==> src/rtl/free_list_ctrl_if.sv <==
// Allocation / free / status bundle between free_list_ctrl and the ingress write controllers.
interface free_list_ctrl_if #(
  parameter int ADDR_W  = 8,
  parameter int NUM_REQ = 2
);
  logic [NUM_REQ-1:0] fl_alloc_req_i;
  logic [NUM_REQ-1:0] fl_alloc_gnt_o;
  logic [ADDR_W-1:0]  fl_alloc_block_idx_o;
  logic               fl_free_valid_i;
  logic [ADDR_W-1:0]  fl_free_idx_i;
  logic [ADDR_W:0]    fl_count_o;
  logic               fl_empty_o;
  logic               init_done_o;
  logic               err_overflow_o;

  modport master (
    output fl_alloc_req_i, fl_free_valid_i, fl_free_idx_i,
    input  fl_alloc_gnt_o, fl_alloc_block_idx_o, fl_count_o, fl_empty_o,
           init_done_o, err_overflow_o
  );

  modport slave (
    input  fl_alloc_req_i, fl_free_valid_i, fl_free_idx_i,
    output fl_alloc_gnt_o, fl_alloc_block_idx_o, fl_count_o, fl_empty_o,
           init_done_o, err_overflow_o
  );
endinterface

==> src/rtl/free_list_ctrl.sv <==
// Free block-index pool: self-seeds after reset, round-robin allocates to NUM_REQ
// requesters, and takes back freed indices into a circular FIFO.
module free_list_ctrl #(
  parameter int ADDR_W     = 8,
  parameter int NUM_BLOCKS = 256,
  parameter int NUM_REQ    = 2
) (
  input  logic             clk,
  input  logic             rst,
  free_list_ctrl_if.slave  fl
);
  localparam int PTR_W = (NUM_BLOCKS > 1) ? $clog2(NUM_BLOCKS) : 1;
  localparam int REQ_W = $clog2(NUM_REQ);
  localparam int CNT_W = ADDR_W + 1;

  typedef enum logic {S_INIT, S_READY} state_t;

  state_t              state, state_nxt;
  logic [ADDR_W-1:0]   mem [NUM_BLOCKS];
  logic [PTR_W-1:0]    rd_ptr, wr_ptr;
  logic [CNT_W-1:0]    count;
  logic [REQ_W-1:0]    last_gnt, pick, cidx;
  logic                pick_vld;
  logic [NUM_REQ-1:0]  gnt_q, gnt_nxt, elig;
  logic [ADDR_W-1:0]   idx_q;
  logic                init_done_q, err_q;
  logic                full, empty, init_wr, do_gnt, do_free, drop;

  // A requester granted last cycle cannot yet have dropped its level request.
  assign elig  = fl.fl_alloc_req_i & ~gnt_q;
  assign full  = (count == CNT_W'(NUM_BLOCKS));
  assign empty = (count == '0);

  always_comb begin
    pick_vld = 1'b0;
    pick     = '0;
    cidx     = '0;
    for (int k = 1; k <= NUM_REQ; k++) begin
      cidx = REQ_W'((int'(last_gnt) + k) % NUM_REQ);
      if (!pick_vld && elig[cidx]) begin
        pick_vld = 1'b1;
        pick     = cidx;
      end
    end
  end

  always_comb begin
    state_nxt = state;
    init_wr   = (state == S_INIT);
    do_gnt    = (state == S_READY) && pick_vld && !empty;
    do_free   = (state == S_READY) && fl.fl_free_valid_i && !full;
    drop      = fl.fl_free_valid_i && ((state == S_INIT) || full);
    gnt_nxt   = '0;
    if (do_gnt) gnt_nxt[pick] = 1'b1;
    if (state == S_INIT && wr_ptr == PTR_W'(NUM_BLOCKS - 1)) state_nxt = S_READY;
  end

  always_ff @(posedge clk) begin
    if (rst) begin
      state       <= S_INIT;
      rd_ptr      <= '0;
      wr_ptr      <= '0;
      count       <= '0;
      last_gnt    <= REQ_W'(NUM_REQ - 1);
      gnt_q       <= '0;
      idx_q       <= '0;
      init_done_q <= 1'b0;
      err_q       <= 1'b0;
    end else begin
      state       <= state_nxt;
      gnt_q       <= gnt_nxt;
      init_done_q <= (state_nxt == S_READY);
      if (do_gnt) begin
        idx_q    <= mem[rd_ptr];
        rd_ptr   <= rd_ptr + 1'b1;
        last_gnt <= pick;
      end
      if (init_wr || do_free) wr_ptr <= wr_ptr + 1'b1;
      // Grant and free in the same cycle cancel out on the count.
      if ((init_wr || do_free) && !do_gnt)      count <= count + 1'b1;
      else if (do_gnt && !(init_wr || do_free)) count <= count - 1'b1;
      if (drop) err_q <= 1'b1;
    end
  end

  // Storage is not reset; the seeding pass rewrites every entry.
  always_ff @(posedge clk) begin
    if (!rst) begin
      if (init_wr)      mem[wr_ptr] <= ADDR_W'(wr_ptr);
      else if (do_free) mem[wr_ptr] <= fl.fl_free_idx_i;
    end
  end

  assign fl.fl_alloc_gnt_o       = gnt_q;
  assign fl.fl_alloc_block_idx_o = idx_q;
  assign fl.fl_count_o           = count;
  assign fl.fl_empty_o           = empty;
  assign fl.init_done_o          = init_done_q;
  assign fl.err_overflow_o       = err_q;
endmodule

==> src/flat_wrapper.sv <==
// flat-port wrapper written by rule: the top's interface ports become plain ports
module free_list_ctrl_flat 
#(
  parameter int ADDR_W     = 8,
  parameter int NUM_BLOCKS = 256,
  parameter int NUM_REQ    = 2
)
  (clk, rst, fl_fl_alloc_req_i, fl_fl_free_valid_i, fl_fl_free_idx_i, fl_fl_alloc_gnt_o, fl_fl_alloc_block_idx_o, fl_fl_count_o, fl_fl_empty_o, fl_init_done_o, fl_err_overflow_o);
  free_list_ctrl_if #(.ADDR_W(ADDR_W), .NUM_REQ(NUM_REQ)) fl_i ();
  input  logic clk;
  input  logic rst;
  input wire logic [$bits(fl_i.fl_alloc_req_i)-1:0] fl_fl_alloc_req_i;
  input wire logic [$bits(fl_i.fl_free_valid_i)-1:0] fl_fl_free_valid_i;
  input wire logic [$bits(fl_i.fl_free_idx_i)-1:0] fl_fl_free_idx_i;
  output wire logic [$bits(fl_i.fl_alloc_gnt_o)-1:0] fl_fl_alloc_gnt_o;
  output wire logic [$bits(fl_i.fl_alloc_block_idx_o)-1:0] fl_fl_alloc_block_idx_o;
  output wire logic [$bits(fl_i.fl_count_o)-1:0] fl_fl_count_o;
  output wire logic [$bits(fl_i.fl_empty_o)-1:0] fl_fl_empty_o;
  output wire logic [$bits(fl_i.init_done_o)-1:0] fl_init_done_o;
  output wire logic [$bits(fl_i.err_overflow_o)-1:0] fl_err_overflow_o;
  assign fl_i.fl_alloc_req_i = fl_fl_alloc_req_i;
  assign fl_i.fl_free_valid_i = fl_fl_free_valid_i;
  assign fl_i.fl_free_idx_i = fl_fl_free_idx_i;
  assign fl_fl_alloc_gnt_o = fl_i.fl_alloc_gnt_o;
  assign fl_fl_alloc_block_idx_o = fl_i.fl_alloc_block_idx_o;
  assign fl_fl_count_o = fl_i.fl_count_o;
  assign fl_fl_empty_o = fl_i.fl_empty_o;
  assign fl_init_done_o = fl_i.init_done_o;
  assign fl_err_overflow_o = fl_i.err_overflow_o;
  free_list_ctrl #(.ADDR_W(ADDR_W), .NUM_BLOCKS(NUM_BLOCKS), .NUM_REQ(NUM_REQ)) u_core (.clk(clk), .rst(rst), .fl(fl_i));
endmodule
==> config.mk <==
export PLATFORM = ihp-sg13g2
export DESIGN_NAME = free_list_ctrl_flat
export DESIGN_NICKNAME = d
export VERILOG_FILES = /design/src/rtl/free_list_ctrl_if.sv /design/src/rtl/free_list_ctrl.sv /design/src/flat_wrapper.sv
export SDC_FILE = /design/constraint.sdc
export NUM_CORES = 2
export LEC_CHECK = 0
export ABC_AREA = 1
export BUFFER_PORTS_ARGS = -buffer_cell sg13g2_buf_2
export CORE_AREA = 18 18 459 792
export CTS_CLUSTER_SIZE = 7
export DETAILED_ROUTE_END_ITERATION = 7
export DIE_AREA = 0 0 477 810
export MAX_ROUTING_LAYER = Metal4
export PLACE_DENSITY = 0.76
export SLEW_MARGIN = 20
export SYNTH_ARGS = -nofsm -noshare
export SYNTH_HDL_FRONTEND = slang
export SYNTH_SLANG_ARGS = --single-unit
==> constraint.sdc <==
create_clock -name clk -period 1.66 [get_ports clk]
set_clock_uncertainty 0.15 [all_clocks]
set_input_delay 0.083 -clock clk [delete_from_list [all_inputs] [get_ports clk]]
set_output_delay 0.083 -clock clk [all_outputs]
set_load 0.02 [all_outputs]
After elaboration in Yosys (flattened, before gate mapping)
Memories as Yosys holds them, arrays and structs flattened. A register that Yosys moved wholly into a read port is not among the register bits.
Index checks and enable logic that the tools add are counted.
{ "word_totals": {"ff_bits": 30, "ramBits": 2048, "in_bits": 13, "out_inout_bits": 22, "wordCells": 65, "mem_count": 1} }
{ "mem_list": {"columns": ["memory", "depth", "word_bits", "rd", "rd_clocked_by_memory_dff", "write_ports", "line", "text"], "rows": [
  ["u_core.mem", 256, 8, 1, 1, 1, "free_list_ctrl.sv:19", "logic [ADDR_W-1:0] mem [NUM_BLOCKS];"]
]} }
{ "classes": {"n_addsub": 6, "n_lt_le_gt_ge": 4, "n_eq_ne": 2, "muxes": 20, "n_bitwise": 5, "reduce_logical": 20} }
{ "ops": {"columns": ["cell", "count"], "rows": [
  ["$mux W9", 2],
  ["$add A8 B1 Y8 const B", 2],
  ["$mux W1", 16],
  ["$logic_and A1 B1 Y1", 10],
  ["$add A9 B1 Y9 const B", 1],
  ["$eq A9 B9 Y1 const B", 1],
  ["$logic_not A9 Y1", 1],
  ["$sub A9 B1 Y9 const B", 1],
  ["$eq A8 B8 Y1 const B", 1],
  ["$mux W8", 1],
  ["$lt A1 B2 Y1 const B", 3],
  ["$logic_not A1 Y1", 5],
  ["$add A1 B1 Y1 const B", 2],
  ["$and A2 B2 Y2", 1],
  ["$logic_or A1 B1 Y1", 2],
  ["$not A1 Y1", 2],
  ["$not A2 Y2", 1],
  ["$reduce_bool A2 Y1", 1],
  ["$reduce_or A2 Y1", 1],
  ["$demux W1 S1", 1],
  ["$ge A1 B1 Y1 const B", 1],
  ["$or A1 B1 Y1", 1]
]} }

Longest topological paths before layout
{ "depth": {"word_depth": 13, "depth_mapped": 20, "mapped_depth_nobuf": 17} }

Least setup slack after synthesis
No wires, ideal clock.
{ "synth_path": {"path_kind": "reg2reg", "from": "register u_core.count[4], in the netlist u_core.fl.fl_count_o[4]", "to": "register u_core.count[7], in the netlist u_core.fl.fl_count_o[7]", "setup_ns": 0.118, "arrival_ns": 1.576, "required_time_ns": 1.392, "path_slack_ns": -0.185, "stages_incl_launch_ff": 19, "n_path_buf": 4, "synth_period_minus_slack_ns": 1.845, "cell_sequence": "dfrbpq_1 > buf_16 > nor2_2 > nand2_2 > nor2_2 > nand2_2 > nand2_2 > buf_8 > nor2b_2 > buf_8 > buf_16 > xnor2_1 > nor2b_2 > nand2_2 > nand3_1 > nand2_2 > nand2b_1 > nor2b_2 > nor2b_2"} }
{ "synth_between": {"elab_chain_cells": 7, "word_cells_on_any_way": 16, "classes_between": "2 x add/sub; 1 x eq/ne; 2 x mux; 11 x reduce/logical"} }
{ "synth_lines": {"columns": ["item", "line", "text"], "rows": [
  ["from (decl)", "free_list_ctrl.sv:21", "logic [CNT_W-1:0] count;"],
  ["from (signal assigned)", "free_list_ctrl.sv:80", "if ((init_wr || do_free) && !do_gnt) count <= count + 1'b1;"],
  ["from (signal assigned)", "free_list_ctrl.sv:81", "else if (do_gnt && !(init_wr || do_free)) count <= count - 1'b1;"],
  ["parallel branches: the longest is 7 deep, another holds $sub A9 B1 Y9", null, null]
]} }
Parallel ways; which one is timed is not known. The select of a mux whose other input is x is not followed.
A chain may end at the register's enable or synchronous reset.

==> results.toml <==
[layout]
final_cell_mix = "2598 x nand2_1, 2156 x o21ai_1, 2086 x tiehi, 2077 x dfrbpq_1, 1330 x nand3_1"
area_growth_pct = 32.8
drive_gt1_share_pct = 15.4
postLayoutCoreUtil_pct = 72.7
mostFrequentLayoutCell = "nand2_1"
final_nets = 15388

[timing]
finalMaxSlewViolations = 0
fin_ws_ns = -0.758
tightest_slew_ns = 0.472
finalCriticalPeriod_ns = 2.42
fin_crit_sh_pct = 146
slew_headroom_pct = 81.2
setup_viol = 2074
drv_fanout = 1
rsz0062_at_grt = "true"
fmax_mhz = 414
hold_violations = 0

[route]
wl_um = 513000
via_count = 101584
post_drt_wl_per_cell_um = 33.3
route.detailed.drc = 0
drt_pass1_iterations = 5
ant_nets = 0
via_per_inst = 6.59
first_iter_violations = 10654

[global_routing]
antenna_found_initial = 5
grt_pass1_vias = 91436
grt_pass1_wl_um = 715000
grt_start_max_net_pins = 9
grt_usage_pct = 21.7
overflow = 0

[synth]
yosys_register_bits = 2086
ys_warn_count = 1
synth_top_area_share_pct = 55.0
yosys.area.top_type = "dfrbpq_1"
ys_seq_area_share_pct = 55.0
synthCells = 11418
syn_area_sq_um = 186000
yosys.cell_types.count = 31
synth_area_per_cell_sq_um = 16.3
yosys-top-cells-area = "dfrbpq_1 55%, nand2_1 11%, o21ai_1 11%, nand3_1 6.5%, nand2b_1 4.4%"
ys.flop_type = "dfrbpq_1"

[clock_network]
cts_sinks = 2086
clk-insertion-delay-late_ns = 0.45
clk_pin_slew_ns = 0.02
cts_tree = "done"
clk_path_buf_depth = 4
clock-root-buffer = "buf_16"
cts_buffers = 371
h-tree-depth = 6

[critical_path]
crit_path_max_fanout = 6
crit_path_frequent_cell = "nand3_1"
cp-end-kind = "register"
path_class = "reg2reg"
cp_slowest_stage_delay_ns = 0.34
cp-start-kind = "register"
worstPathArrival_ns = 2.60
crit_required_ns = 1.84
cp_cell_sequence = "buf_8 -> inv_8 -> buf_16 -> buf_2 -> buf_1 -> nand2b_1 -> nand3_1 -> nand3_1 -> nand3_1 -> nand3_1 -> nand3_1 -> nand3_1 -> buf_4 -> a21o_1 -> nand3_1 -> nand2_1"
critical_path.slowest_cell = "nand3_1"

[pwr]
p_total_w = 0.122
peakVddDrop_uv = 18700
powerDensity_nw_per_um2 = 494
leakagePower_nw = 8070

[die]
start_util_pct = 54.7
die_w_um = 477
io_pins = 35
die_area_sq_um = 386000
row_count = 204
n_tap_cell = 0
die_y_um = 810
coreArea_sq_um = 340000

[place]
portBuffers = 34
dp_hpwl_um = 361000
place_congestion = 0.679

[status]
violations = "fanout limit, setup timing"
status = "complete, but fails checks"

[job]
max-cap-violations = 0

[min_path]
holdCritPathClass = "reg2reg"
through the flow:
stage                     hold WS [ns]  std cells  instance area, sq um  setup slack (ns)  TNS, ns
after global placement           0.120      14753                217000             -1.12  -434.89
final                            0.132      15410                247000            -0.758  -425.56
after global routing           0.00351      15409                247000            -0.785  -755.51
after CTS                      0.00789      15272                240000            -0.663  -454.55
after floorplan                 0.0608      13503                201000            -0.131   -26.67
after detailed placement         0.128      14762                217000             -1.11  -502.35
cells by family after synthesis:
kind of cell              share of synthesized area, %
other                                          0.00390
buffers and inverters                             8.63
and+or+nand+nor                                   22.5
DFF                                               55.0
xor gates and xnor gates                        0.0312
AOI/OAI and AO/OA                                 13.9
registers in the layout, summed over array words and instances (netlist names):
| signal | flops |
|---|---|
| u_core.fl.fl_alloc_block_idx_o | 8 |
| u_core.wr_ptr | 8 |
| u_core.mem | 2048 |
| u_core.fl.fl_count_o | 9 |
| u_core.fl.err_overflow_o | 1 |
| u_core.rd_ptr | 8 |
| u_core.last_gnt | 1 |
| u_core.fl.fl_alloc_gnt_o | 2 |
| u_core.state | 1 |
synthesized netlist by cell type (101+ instances only):
| cell type | count |
|---|---|
| buf_8 | 136 |
| o21ai_1 | 2156 |
| buf_4 | 440 |
| buf_1 | 191 |
| inv_1 | 101 |
| a21oi_1 | 468 |
| dfrbpq_1 | 2086 |
| a22oi_1 | 162 |
| nand3_1 | 1330 |
| buf_2 | 484 |
| nand2_1 | 2753 |
| nand2b_1 | 908 |
path summary, 6_finish.rpt:
path | slack (ns) | cells after the start | endpoint | startpoint
hold reg to reg | 0.13 | 2 | u_core.mem[213][4] | u_core.mem[213][4]
setup reg to reg | -0.76 | 16 | u_core.fl.fl_alloc_block_idx_o[2] | u_core.rd_ptr[0]
setup / recovery | -0.76 | 16 | u_core.fl.fl_alloc_block_idx_o[2] | u_core.rd_ptr[0]
hold / removal | 0.13 | 2 | u_core.mem[213][4] | u_core.mem[213][4]
layer usage:
| metal | GRT usage (%) | wire length (um) | up-vias |
|---|---|---|---|
| Metal1 | - | - | 45751 |
| Metal2 | 41.5 | 255000 | 47918 |
| Metal3 | 20.3 | 184000 | 7915 |
| Metal4 | 3.68 | 73800 | 0 |
| Metal5 | - | 0 | - |
critical path, delay by kind of cell (launching register included):
kind	cells	cell delay, ns
simple gates	9	1.12
buf+inv	6	0.68
compound gates	1	0.15
flops	1	0.22
timing repair:
item / CTS / global route
endpoints found under the setup margin: 2071 / 2076
gates resized for setup: 396 / 655
endpoints found under the hold margin: 223 / 0
pin swaps: 176 / 326
setup buffers: 104 / 160
hold buffers: 14 / 0
where the power goes:
group	total [W]	switching [W]	internal (W)
registers	0.0683	0.0000409	0.0683
logic	0.00239	0.00152	0.000866
clock network	0.0512	0.0168	0.0344
final cells by class:
type	instances	area, sq um
sequential	2086	102000
fill	13434	92900
inverter	105	615
timing repair buffer	2752	42500
multi-input combinational	7973	68500
tie	2086	15100
antenna	8	43.5
clock buffer	400	17900
(Power assumes the default switching activity.)
